[src/rtl/id_ex_stage_if.sv]
// ID -> EX handshake, decoded payload, EX-stage register outputs and stall statistics.
interface id_ex_stage_if;
  logic        id_valid;
  logic        id_ready;
  logic [31:0] id_pc;
  logic [31:0] id_rs1_data;
  logic [31:0] id_rs2_data;
  logic [31:0] id_imm;
  logic [4:0]  id_rs1;
  logic [4:0]  id_rs2;
  logic [4:0]  id_rd;
  logic        id_use_rs1;
  logic        id_use_rs2;
  logic [3:0]  id_alu_op;
  logic        id_reg_write;
  logic        id_mem_read;
  logic        id_mem_write;
  logic        id_mem_to_reg;
  logic        ex_ready;
  logic        flush;
  logic        ex_valid;
  logic [31:0] ex_pc;
  logic [31:0] ex_rs1_data;
  logic [31:0] ex_rs2_data;
  logic [31:0] ex_imm;
  logic [4:0]  ex_rs1;
  logic [4:0]  ex_rs2;
  logic [4:0]  ex_rd;
  logic [3:0]  ex_alu_op;
  logic        ex_reg_write;
  logic        ex_mem_read;
  logic        ex_mem_write;
  logic        ex_mem_to_reg;
  logic [15:0] load_use_stalls;

  modport master (
    output id_valid, id_pc, id_rs1_data, id_rs2_data, id_imm, id_rs1, id_rs2, id_rd,
           id_use_rs1, id_use_rs2, id_alu_op, id_reg_write, id_mem_read, id_mem_write,
           id_mem_to_reg, ex_ready, flush,
    input  id_ready, ex_valid, ex_pc, ex_rs1_data, ex_rs2_data, ex_imm, ex_rs1, ex_rs2,
           ex_rd, ex_alu_op, ex_reg_write, ex_mem_read, ex_mem_write, ex_mem_to_reg,
           load_use_stalls
  );

  modport slave (
    input  id_valid, id_pc, id_rs1_data, id_rs2_data, id_imm, id_rs1, id_rs2, id_rd,
           id_use_rs1, id_use_rs2, id_alu_op, id_reg_write, id_mem_read, id_mem_write,
           id_mem_to_reg, ex_ready, flush,
    output id_ready, ex_valid, ex_pc, ex_rs1_data, ex_rs2_data, ex_imm, ex_rs1, ex_rs2,
           ex_rd, ex_alu_op, ex_reg_write, ex_mem_read, ex_mem_write, ex_mem_to_reg,
           load_use_stalls
  );
endinterface

[src/rtl/id_ex_stage.sv]
// ID/EX pipeline register with load-use hazard detection and a saturating stall counter.
// 1-cycle latency; holds when ex_ready=0, refuses ID on flush, load-use hazard or a full EX slot.
module id_ex_stage (
  input  logic          clk,
  input  logic          rst,
  id_ex_stage_if.slave  bus
);
  typedef struct packed {
    logic [31:0] pc;
    logic [31:0] rs1_data;
    logic [31:0] rs2_data;
    logic [31:0] imm;
    logic [4:0]  rs1;
    logic [4:0]  rs2;
    logic [4:0]  rd;
    logic [3:0]  alu_op;
    logic        reg_write;
    logic        mem_read;
    logic        mem_write;
    logic        mem_to_reg;
  } ex_payload_t;

  localparam logic [15:0] STALL_MAX = 16'hFFFF;

  ex_payload_t id_d;
  ex_payload_t ex_q;
  logic        ex_valid_q;
  logic [15:0] stalls_q;
  logic        hz;
  logic        transfer;

  assign id_d = '{
    pc:         bus.id_pc,
    rs1_data:   bus.id_rs1_data,
    rs2_data:   bus.id_rs2_data,
    imm:        bus.id_imm,
    rs1:        bus.id_rs1,
    rs2:        bus.id_rs2,
    rd:         bus.id_rd,
    alu_op:     bus.id_alu_op,
    reg_write:  bus.id_reg_write,
    mem_read:   bus.id_mem_read,
    mem_write:  bus.id_mem_write,
    mem_to_reg: bus.id_mem_to_reg
  };

  // A load in EX whose result the ID instruction needs; x0 never carries a dependency.
  assign hz = ex_valid_q && ex_q.mem_read && (ex_q.rd != 5'd0) &&
              ((bus.id_use_rs1 && (bus.id_rs1 == ex_q.rd)) ||
               (bus.id_use_rs2 && (bus.id_rs2 == ex_q.rd)));

  assign bus.id_ready = !bus.flush && !hz && (!ex_valid_q || bus.ex_ready);
  assign transfer     = bus.id_valid && bus.id_ready;

  always_ff @(posedge clk) begin
    if (rst) begin
      ex_valid_q <= 1'b0;
      ex_q       <= '0;
      stalls_q   <= '0;
    end else begin
      if (bus.flush) begin
        ex_valid_q <= 1'b0;
      end else if (transfer) begin
        ex_valid_q <= 1'b1;
        ex_q       <= id_d;
      end else if (ex_valid_q && bus.ex_ready) begin
        ex_valid_q <= 1'b0;
      end

      if (bus.id_valid && hz && !bus.flush && (stalls_q != STALL_MAX)) begin
        stalls_q <= stalls_q + 16'd1;
      end
    end
  end

  assign bus.ex_valid        = ex_valid_q;
  assign bus.ex_pc           = ex_q.pc;
  assign bus.ex_rs1_data     = ex_q.rs1_data;
  assign bus.ex_rs2_data     = ex_q.rs2_data;
  assign bus.ex_imm          = ex_q.imm;
  assign bus.ex_rs1          = ex_q.rs1;
  assign bus.ex_rs2          = ex_q.rs2;
  assign bus.ex_rd           = ex_q.rd;
  assign bus.ex_alu_op       = ex_q.alu_op;
  // Bubbles must never look like writes to forwarding or write-enable logic downstream.
  assign bus.ex_reg_write    = ex_q.reg_write  && ex_valid_q;
  assign bus.ex_mem_read     = ex_q.mem_read   && ex_valid_q;
  assign bus.ex_mem_write    = ex_q.mem_write  && ex_valid_q;
  assign bus.ex_mem_to_reg   = ex_q.mem_to_reg && ex_valid_q;
  assign bus.load_use_stalls = stalls_q;
endmodule

[src/flat_wrapper.sv]
// flat-port wrapper written by rule: the top's interface ports become plain ports
module id_ex_stage_flat 
  (clk, rst, bus_id_valid, bus_id_pc, bus_id_rs1_data, bus_id_rs2_data, bus_id_imm, bus_id_rs1, bus_id_rs2, bus_id_rd, bus_id_use_rs1, bus_id_use_rs2, bus_id_alu_op, bus_id_reg_write, bus_id_mem_read, bus_id_mem_write, bus_id_mem_to_reg, bus_ex_ready, bus_flush, bus_id_ready, bus_ex_valid, bus_ex_pc, bus_ex_rs1_data, bus_ex_rs2_data, bus_ex_imm, bus_ex_rs1, bus_ex_rs2, bus_ex_rd, bus_ex_alu_op, bus_ex_reg_write, bus_ex_mem_read, bus_ex_mem_write, bus_ex_mem_to_reg, bus_load_use_stalls);
  id_ex_stage_if bus_i ();
  input  logic clk;
  input  logic rst;
  input wire logic [$bits(bus_i.id_valid)-1:0] bus_id_valid;
  input wire logic [$bits(bus_i.id_pc)-1:0] bus_id_pc;
  input wire logic [$bits(bus_i.id_rs1_data)-1:0] bus_id_rs1_data;
  input wire logic [$bits(bus_i.id_rs2_data)-1:0] bus_id_rs2_data;
  input wire logic [$bits(bus_i.id_imm)-1:0] bus_id_imm;
  input wire logic [$bits(bus_i.id_rs1)-1:0] bus_id_rs1;
  input wire logic [$bits(bus_i.id_rs2)-1:0] bus_id_rs2;
  input wire logic [$bits(bus_i.id_rd)-1:0] bus_id_rd;
  input wire logic [$bits(bus_i.id_use_rs1)-1:0] bus_id_use_rs1;
  input wire logic [$bits(bus_i.id_use_rs2)-1:0] bus_id_use_rs2;
  input wire logic [$bits(bus_i.id_alu_op)-1:0] bus_id_alu_op;
  input wire logic [$bits(bus_i.id_reg_write)-1:0] bus_id_reg_write;
  input wire logic [$bits(bus_i.id_mem_read)-1:0] bus_id_mem_read;
  input wire logic [$bits(bus_i.id_mem_write)-1:0] bus_id_mem_write;
  input wire logic [$bits(bus_i.id_mem_to_reg)-1:0] bus_id_mem_to_reg;
  input wire logic [$bits(bus_i.ex_ready)-1:0] bus_ex_ready;
  input wire logic [$bits(bus_i.flush)-1:0] bus_flush;
  output wire logic [$bits(bus_i.id_ready)-1:0] bus_id_ready;
  output wire logic [$bits(bus_i.ex_valid)-1:0] bus_ex_valid;
  output wire logic [$bits(bus_i.ex_pc)-1:0] bus_ex_pc;
  output wire logic [$bits(bus_i.ex_rs1_data)-1:0] bus_ex_rs1_data;
  output wire logic [$bits(bus_i.ex_rs2_data)-1:0] bus_ex_rs2_data;
  output wire logic [$bits(bus_i.ex_imm)-1:0] bus_ex_imm;
  output wire logic [$bits(bus_i.ex_rs1)-1:0] bus_ex_rs1;
  output wire logic [$bits(bus_i.ex_rs2)-1:0] bus_ex_rs2;
  output wire logic [$bits(bus_i.ex_rd)-1:0] bus_ex_rd;
  output wire logic [$bits(bus_i.ex_alu_op)-1:0] bus_ex_alu_op;
  output wire logic [$bits(bus_i.ex_reg_write)-1:0] bus_ex_reg_write;
  output wire logic [$bits(bus_i.ex_mem_read)-1:0] bus_ex_mem_read;
  output wire logic [$bits(bus_i.ex_mem_write)-1:0] bus_ex_mem_write;
  output wire logic [$bits(bus_i.ex_mem_to_reg)-1:0] bus_ex_mem_to_reg;
  output wire logic [$bits(bus_i.load_use_stalls)-1:0] bus_load_use_stalls;
  assign bus_i.id_valid = bus_id_valid;
  assign bus_i.id_pc = bus_id_pc;
  assign bus_i.id_rs1_data = bus_id_rs1_data;
  assign bus_i.id_rs2_data = bus_id_rs2_data;
  assign bus_i.id_imm = bus_id_imm;
  assign bus_i.id_rs1 = bus_id_rs1;
  assign bus_i.id_rs2 = bus_id_rs2;
  assign bus_i.id_rd = bus_id_rd;
  assign bus_i.id_use_rs1 = bus_id_use_rs1;
  assign bus_i.id_use_rs2 = bus_id_use_rs2;
  assign bus_i.id_alu_op = bus_id_alu_op;
  assign bus_i.id_reg_write = bus_id_reg_write;
  assign bus_i.id_mem_read = bus_id_mem_read;
  assign bus_i.id_mem_write = bus_id_mem_write;
  assign bus_i.id_mem_to_reg = bus_id_mem_to_reg;
  assign bus_i.ex_ready = bus_ex_ready;
  assign bus_i.flush = bus_flush;
  assign bus_id_ready = bus_i.id_ready;
  assign bus_ex_valid = bus_i.ex_valid;
  assign bus_ex_pc = bus_i.ex_pc;
  assign bus_ex_rs1_data = bus_i.ex_rs1_data;
  assign bus_ex_rs2_data = bus_i.ex_rs2_data;
  assign bus_ex_imm = bus_i.ex_imm;
  assign bus_ex_rs1 = bus_i.ex_rs1;
  assign bus_ex_rs2 = bus_i.ex_rs2;
  assign bus_ex_rd = bus_i.ex_rd;
  assign bus_ex_alu_op = bus_i.ex_alu_op;
  assign bus_ex_reg_write = bus_i.ex_reg_write;
  assign bus_ex_mem_read = bus_i.ex_mem_read;
  assign bus_ex_mem_write = bus_i.ex_mem_write;
  assign bus_ex_mem_to_reg = bus_i.ex_mem_to_reg;
  assign bus_load_use_stalls = bus_i.load_use_stalls;
  id_ex_stage u_core (.clk(clk), .rst(rst), .bus(bus_i));
endmodule
[config.mk]
export PLATFORM = asap7
export DESIGN_NAME = id_ex_stage_flat
export DESIGN_NICKNAME = d
export VERILOG_FILES = /design/src/rtl/id_ex_stage_if.sv /design/src/rtl/id_ex_stage.sv /design/src/flat_wrapper.sv
export SDC_FILE = /design/constraint.sdc
export NUM_CORES = 1
export LEC_CHECK = 0
export BUFFER_PORTS_ARGS = -buffer_cell BUFx2_ASAP7_75t_R
export CORE_MARGIN = 1.5
export CORE_UTILIZATION = 39
export CORNER = TC
export CTS_BUF_LIST = BUFx4_ASAP7_75t_R
export CTS_CLUSTER_DIAMETER = 20
export CTS_CLUSTER_SIZE = 16
export DETAILED_ROUTE_END_ITERATION = 8
export MAX_ROUTING_LAYER = M5
export PLACE_DENSITY = 0.66
export SETUP_SLACK_MARGIN = 30.0
export SYNTH_ARGS = -nofsm -noshare
export SYNTH_HDL_FRONTEND = slang
export SYNTH_SLANG_ARGS = --single-unit
[constraint.sdc]
# times in ps, capacitances in fF
create_clock -name clk -period 650 [get_ports clk]
set_input_delay 130 -clock clk [delete_from_list [all_inputs] [get_ports clk]]
set_output_delay 130 -clock clk [all_outputs]
set_load 10 [all_outputs]
==> results.py, run 1 <==
metrics = {
    "run_status": {
        "outcome": "finished, final reports clean",
    },
    "timing": {
        "rsz0062_at_grt": "no",
        "slew_violations": 0,
        "fin_hold_ws_ps": 55.9,
        "max_freq_mhz": 2090,
        "timing.setup.tns_ps": 0,
        "slew_headroom": 0.159,
        "finalHoldViolCount": 0,
        "fin_crit_ps": 479,
        "worst_clock_skew_ps": 7.37,
        "setup_violations": 0,
        "min_period_over_period": 0.737,
        "worst_pin_slew_ps": 269,
    },
    "yosys": {
        "synth_area_um2": 114,
        "synth-seq-cells": 168,
        "synth-adder-area-share": 0,
        "synth_seq_area_share": 0.429,
        "synth_cells": 930,
        "synth_compound_area_frac": 0.180,
        "async_reset_ff_frac": 0,
        "ys_types": 28,
        "synthSimpleGateAreaFrac": 0.161,
        "synth_xor_area_frac": 0.0155,
        "syn_nets": 1088,
        "syn_area_per_cell_um2": 0.123,
        "synth_comb_area_leader": "buffers and inverters",
        "synth_warnings": 1,
        "synth_ff_type": "DFFHQNx1",
    },
    "min_path": {
        "min_to": "u_core.bus.load_use_stalls[15]$_SDFFE_PP0P_",
        "hp-start": "u_core.bus.load_use_stalls[15]$_SDFFE_PP0P_",
        "hp-class": "flip-flop to flip-flop",
        "hold_path_depth": 1,
    },
    "finish": {
        "area_delta_synth_final_pct": 12.6,
        "fill_cells": 1458,
        "drive_above_1_share": 0.497,
        "n_antenna_cell": 0,
        "fin_nets": 1243,
    },
    "setup_path": {
        "crit_buf_inv": 1,
        "cp.required_ps": 520,
        "critical_path.slowest_cell": "DFFHQNx1",
        "reg2reg_from": "u_core.bus.ex_rd[0]$_SDFFE_PP0P_",
        "end_kind": "primary output",
        "path_class": "flip-flop to primary output",
        "reg2reg_setup_slack_ps": 218,
        "worstPathCellList": "XOR2x2 > AND2x2 > AO32x2 > NAND2x1 > AND3x1 > BUFx2",
        "crit_arrival_ps": 349,
        "max_stage_delay_ps": 75,
        "r2r-end": "u_core.bus.ex_rs2_data[16]$_SDFFE_PP0P_",
        "start_kind": "flip-flop",
        "path_max_fanout": 5,
        "reg2reg_depth": 7,
        "cp_top_family": "simple AND/OR/NAND/NOR gates",
        "crit_start": "u_core.bus.ex_rd[1]$_SDFFE_PP0P_",
    },
    "route": {
        "vias_per_cell": 6.29,
        "wl_m2_um": 981,
        "firstDrtPassIters": 4,
        "routed.top_layer": "M5",
        "wire_per_inst_um": 2.11,
        "vias": 7666,
        "first_iter_violations": 193,
        "ant_nets": 0,
        "drcViolationCount": 0,
        "wl_m4_um": 314,
        "wl_m3_um": 1010,
        "wl_um": 2570,
    },
    "run": {
        "cap_violations": 0,
    },
    "clock_tree": {
        "cts_inserted_buffers": 17,
        "clock-root-buffer": "BUFx4",
        "clock_latency_ps": 78,
        "cts_sinks": 168,
        "clk_pin_slew_worst_paths_ps": 30,
        "cts_resized": 0,
        "cts_buffer_depth": 2,
        "holdBufCountCts": 0,
        "cts_tree": "done",
        "cts_setup_buffers": 0,
        "htreeDepth": 4,
    },
    "pwr": {
        "p_leak_nw": 111,
        "power_density_mw_per_mm2": 5290,
        "worst_ir_drop_vdd_mv": 1.57,
    },
    "global_routing": {
        "grt_pass1_wl_um": 3910,
        "grt_pass1_vias": 7177,
        "grt_max_degree": 110,
        "grt_util_all_layers": 0.0987,
        "overflow": 0,
    },
    "floorplan": {
        "ioPinCount": 327,
        "initial_utilization": 0.399,
        "die-area_um2": 404,
        "fp.coreArea_um2": 286,
        "die_h_um": 20.1,
        "die_w_um": 20.1,
        "rows": 62,
    },
    "placed_design": {
        "io_buffers": 326,
        "place.gp.congestion": 0.602,
        "dpl.hpwl_um": 1950,
    },
}
-- kinds of logic (layout without fill, tap and decap cells) --
| kind of cell | Yosys count | in the layout |
|---|---|---|
| buf+inv | 368 | 533 |
| simple gates | 207 | 207 |
| compound gates | 176 | 176 |
| flops | 168 | 168 |
| xor+xnor | 11 | 11 |
-- metrics by stage --
step | setup slack (ps) | utilization | cell area [µm²] | cells | power (mW)
2_1_floorplan | 213 | - | 114 | 930 | 0.510
3_3_place_gp | 174 | 0.440 | 126 | 1190 | 0.529
3_5_place_dp | 176 | 0.440 | 126 | 1190 | 0.529
4_1_cts | 164 | 0.450 | 128 | 1219 | 0.687
5_1_grt | 151 | 0.450 | 128 | 1219 | 0.701
6_report | 171 | 0.450 | 128 | 1219 | 0.680
-- power breakdown --
part / leakage [nW] / internal, mW / switching (mW)
combinational: 69.9 / 0.0631 / 0.111
sequential: 37.7 / 0.327 / 0.0142
clock: 3.04 / 0.0582 / 0.106
total: 111 / 0.448 / 0.231
-- flip-flops by register name, indices dropped and copies added (netlist names), 4 cells and up --
| register | flops |
|---|---|
| u_core.bus.ex_imm | 32 |
| u_core.bus.ex_pc | 32 |
| u_core.bus.ex_rs1_data | 32 |
| u_core.bus.ex_rs2_data | 32 |
| u_core.bus.load_use_stalls | 16 |
| u_core.bus.ex_rd | 5 |
| u_core.bus.ex_rs1 | 5 |
| u_core.bus.ex_rs2 | 5 |
| u_core.bus.ex_alu_op | 4 |
| u_core.ex_q | 4 |
-- worst max-delay path by stage --
| stage | end | slack [ps] | cells past startpoint |
|---|---|---|---|
| 3_3_place_gp | u_core.bus.ex_rs1_data[23]$_SDFFE_PP0P_ | 174 | 7 |
| 5_1_grt | bus_id_ready | 151 | 6 |
| 6_report | bus_id_ready | 171 | 6 |
| 3_5_place_dp | u_core.bus.ex_rs2_data[16]$_SDFFE_PP0P_ | 176 | 8 |
| 4_1_cts | bus_id_ready | 164 | 6 |
| 2_1_floorplan | bus_id_ready | 213 | 5 |
-- placed cells by master (no fill, tap or decap), types with 6 or more instances in the layout --
| cell | instances |
|---|---|
| BUFx2 | 326 |
| DFFHQNx1 | 168 |
| INVx1 | 166 |
| NAND2x1 | 159 |
| OA211x2 | 153 |
| BUFx4 | 19 |
| NOR2x1 | 10 |
| XOR2x2 | 10 |
| AND3x1 | 10 |
| AO21x1 | 10 |
| OR3x1 | 7 |
| INVx3 | 6 |
| OR4x1 | 6 |
-- area by class of cell --
type	instances	area (µm²)	area share
Clock buffer	19	1.94	0.0151
Clock inverter	10	0.729	0.00567
Inverter	167	7.33	0.0571
Multi-Input combinational cell	394	40.7	0.317
Sequential cell	168	49.0	0.381
Tap cell	124	3.62	0.0281
Timing Repair Buffer	337	25.1	0.196
-- synthesized netlist by cell type, drive strengths merged, types with 3 or more instances --
library cell	count	area [µm²]
AND2	4	0.350
DFFHQN	168	49.0
AND3	11	0.977
INV	167	7.30
XOR2	10	1.60
OR2	3	0.262
AO21	11	0.962
BUF	201	17.1
NOR2	10	0.875
OR3	7	0.612
OR4	6	0.612
NAND2	159	13.9
AND4	4	0.408
AOI211	4	0.700
AOI21	3	0.350
OA211	153	17.8
-- per-layer routing --
metal,global-route usage,vias to the layer above
M1,-,3121
M7,-,-
M4,0.0442,197
M5,0.0487,0
M6,-,0
M3,0.122,530
M2,0.164,3818
-- worst reg2reg max path, delay by kind of cell (launching register included) --
| family | cells | stage delay (ps) |
|---|---|---|
| compound gates | 3 | 160 |
| buf+inv | 1 | 83 |
| flops | 1 | 75 |
| simple gates | 2 | 65 |
| xor+xnor | 1 | 45 |
No activity file was read; power rests on OpenSTA's default activity.
==> run 2, diff against run 1 <==
--- a/config.mk
+++ b/config.mk
@@ -5,6 +5,7 @@
 export SDC_FILE = /design/constraint.sdc
 export NUM_CORES = 1
 export LEC_CHECK = 0
+export ABC_AREA = 1
 export BUFFER_PORTS_ARGS = -buffer_cell BUFx2_ASAP7_75t_R
 export CORE_MARGIN = 1.5
 export CORE_UTILIZATION = 39
==> constraint.sdc (replaced) <==
# times in ps, capacitances in fF
create_clock -name clk -period 428 [get_ports clk]
set_input_delay 85.6 -clock clk [delete_from_list [all_inputs] [get_ports clk]]
set_output_delay 85.6 -clock clk [all_outputs]
set_load 10 [all_outputs]
==> run 2 against run 1 <==
Against the previous run:
- non-clock buffer count is 19 higher
- total power rose by 51%
- register-to-register slack worse by 160 ps
- setup slack lost 130 ps
- global-route usage is 0.59 points higher
- combinational power increased by 58%
- clock power increased by 60%
- core utilization fell by 1.0 points
==> results.py, run 2 <==
metrics = {
    "timing": {
        "slew_violations": 0,
        "worst_pin_slew_ps": 214,
        "fin_crit_ps": 387,
        "min_period_over_period": 0.904,
        "finalHoldViolCount": 0,
        "timing.setup.tns_ps": 0,
        "rsz0062_at_grt": "yes",
        "slew_headroom": 0.330,
        "setup_violations": 0,
        "max_freq_mhz": 2580,
        "worst_clock_skew_ps": 6.80,
    },
    "placed_design": {
        "io_buffers": 326,
        "place.gp.congestion": 0.608,
        "placed_cells": 1430,
        "dpl.hpwl_um": 2570,
    },
    "yosys": {
        "synth-seq-cells": 168,
        "yosysMostFrequentCell": "BUFx2",
        "async_reset_ff_frac": 0,
        "synth_cells": 1175,
        "synth_warnings": 1,
        "synth_seq_area_share": 0.321,
        "ys_top_cells_by_count": "BUFx2 (192), INVx1 (182), NAND3x1 (173)",
        "synth_area_um2": 153,
        "ys_types": 25,
        "synth_ff_type": "DFFHQNx1",
        "syn_nets": 1333,
        "yosysTopAreaCell": "DFFHQNx1",
        "synth_top_cell_area_share": 0.321,
        "synth_area_leaders": "DFFHQNx1 (32%), NAND3x1 (18%), OAI21x1 (13%)",
        "syn_area_per_cell_um2": 0.130,
    },
    "clock_tree": {
        "cts_tree": "done",
        "clock_latency_ps": 79,
        "clk_pin_slew_worst_paths_ps": 30,
        "clock-root-buffer": "BUFx4",
        "cts_buffer_depth": 2,
        "htreeDepth": 4,
        "cts_sinks": 168,
        "holdBufCountCts": 0,
        "cts_inserted_buffers": 17,
    },
    "setup_path": {
        "reg2reg_depth": 11,
        "path_class": "flip-flop to primary output",
        "cp.required_ps": 342,
        "path_max_fanout": 4,
        "max_stage_delay_ps": 73,
        "critical_path.slowest_cell": "DFFHQNx1",
        "start_kind": "flip-flop",
        "reg2reg_setup_slack_ps": 54,
        "end_kind": "primary output",
        "crit_arrival_ps": 301,
        "worstPathCellList": "XOR2x2 > NAND2x2 > NOR2x1 > NAND2x1 > AOI21x1 > NOR2x2 > BUFx6f",
    },
    "pwr": {
        "power_density_mw_per_mm2": 6100,
        "intPower_mw": 0.661,
        "worst_ir_drop_vdd_mv": 1.83,
        "power_frac_seq": 0.478,
        "power_switching_mw": 0.369,
        "comb_power_share": 0.267,
        "p_sw_frac": 0.359,
        "p_leak_nw": 140,
        "clkPwrFrac": 0.255,
    },
    "finish": {
        "layout_common_cells": "BUFx2 (323), INVx1 (181), OAI21x1 (171)",
        "final_cells": 1469,
        "n_antenna_cell": 0,
        "final_common_cell": "BUFx2",
        "fin_nets": 1471,
        "area_delta_synth_final_pct": 10.7,
        "drive_above_1_share": 0.322,
    },
    "floorplan": {
        "die_h_um": 22.8,
        "die-area_um2": 519,
        "ioPinCount": 327,
        "initial_utilization": 0.397,
        "die_w_um": 22.8,
        "fp.coreArea_um2": 384,
        "rows": 72,
    },
    "global_routing": {
        "grt_pass1_vias": 9287,
        "overflow": 0,
        "grt_max_degree": 73,
        "grt_util_all_layers": 0.105,
        "grt_pass1_wl_um": 5230,
    },
    "route": {
        "wl_um": 3520,
        "ant_nets": 0,
        "vias": 10027,
        "vias_per_cell": 6.83,
        "drcViolationCount": 0,
        "firstDrtPassIters": 4,
        "first_iter_violations": 173,
        "wire_per_inst_um": 2.39,
    },
    "min_path": {
        "hp-class": "input port to flip-flop",
        "hold_path_depth": 3,
    },
    "run": {
        "cap_violations": 0,
    },
    "run_status": {
        "outcome": "finished, final reports clean",
    },
}
==> run 2: timing repair <==
action | CTS | global route
setup buffers | 3 | 5
setup endpoints to repair | 1 | 45
pin swaps | 8 | 6
gates resized for setup | 7 | 3
cloned | 0 | 0
==> run 2: cell families after synthesis <==
group	count (synthesis)	share of synthesized area
AOI/OAI and AO/OA	341	0.260
buffers and inverters	420	0.181
and+or+nand+nor	226	0.217
xor gates and xnor gates	20	0.0210
DFF	168	0.321
==> run 2: cell type report <==
cell class / count / area (µm²)
multi-input combinational: 587 / 76.7
fill: 1954 / 215
tap: 144 / 4.20
inverter: 183 / 8.08
clock buffer: 21 / 2.14
sequential: 168 / 49.0
timing repair buffer: 356 / 28.1
clock inverter: 10 / 0.714
==> run 2: path summary, 6_finish.rpt <==
check	startpoint	endpoint
setup / recovery	u_core.bus.ex_rd[3]$_SDFFE_PP0P_	bus_id_ready
hold / removal	bus_id_imm[15]	u_core.bus.ex_imm[15]$_SDFFE_PP0P_
setup reg to reg	u_core.bus.ex_rd[3]$_SDFFE_PP0P_	u_core.bus.ex_rs1_data[20]$_SDFFE_PP0P_
hold reg to reg	u_core.bus.ex_rs1[4]$_SDFFE_PP0P_	u_core.bus.ex_rs1[4]$_SDFFE_PP0P_
==> run 2: critical path, delay by kind of cell (launching register included) <==
family | cells | cell delay, ps
DFF | 1 | 73
and+or+nand+nor | 4 | 52
xor gates and xnor gates | 1 | 45
buffers and inverters | 1 | 24
AOI/OAI and AO/OA | 1 | 22
==> run 2: per-stage QoR <==
stage | util | hold slack (ps) | power [mW] | cell area, µm² | setup WS [ps]
2_1_floorplan | - | 61.4 | 0.744 | 153 | 77.0
3_3_place_gp | 0.429 | 62.8 | 0.786 | 165 | 50.0
3_5_place_dp | 0.429 | 63.1 | 0.786 | 165 | 49.4
4_1_cts | 0.437 | 23.8 | 1.04 | 168 | 23.6
5_1_grt | 0.440 | 19.9 | 1.06 | 169 | 24.5
6_report | 0.440 | 27.7 | 1.03 | 169 | 41.0
==> run 2: power groups by stage <==
stage | Combinational [mW] | Clock [mW] | Sequential (mW)
detailed placement | 0.273 | 0 | 0.513
finish | 0.275 | 0.262 | 0.493
CTS | 0.276 | 0.270 | 0.493
floorplan | 0.232 | 0 | 0.512
global route | 0.286 | 0.284 | 0.493
global placement | 0.273 | 0 | 0.513
==> run 2: metal layers <==
layer / up-vias / track usage / wire length (µm)
M7: - / - / 0
M6: 0 / - / 0
M5: 0 / 0.0312 / 209
M4: 180 / 0.0381 / 402
M3: 584 / 0.140 / 1500
M2: 5355 / 0.189 / 1400
M1: 3908 / - / -
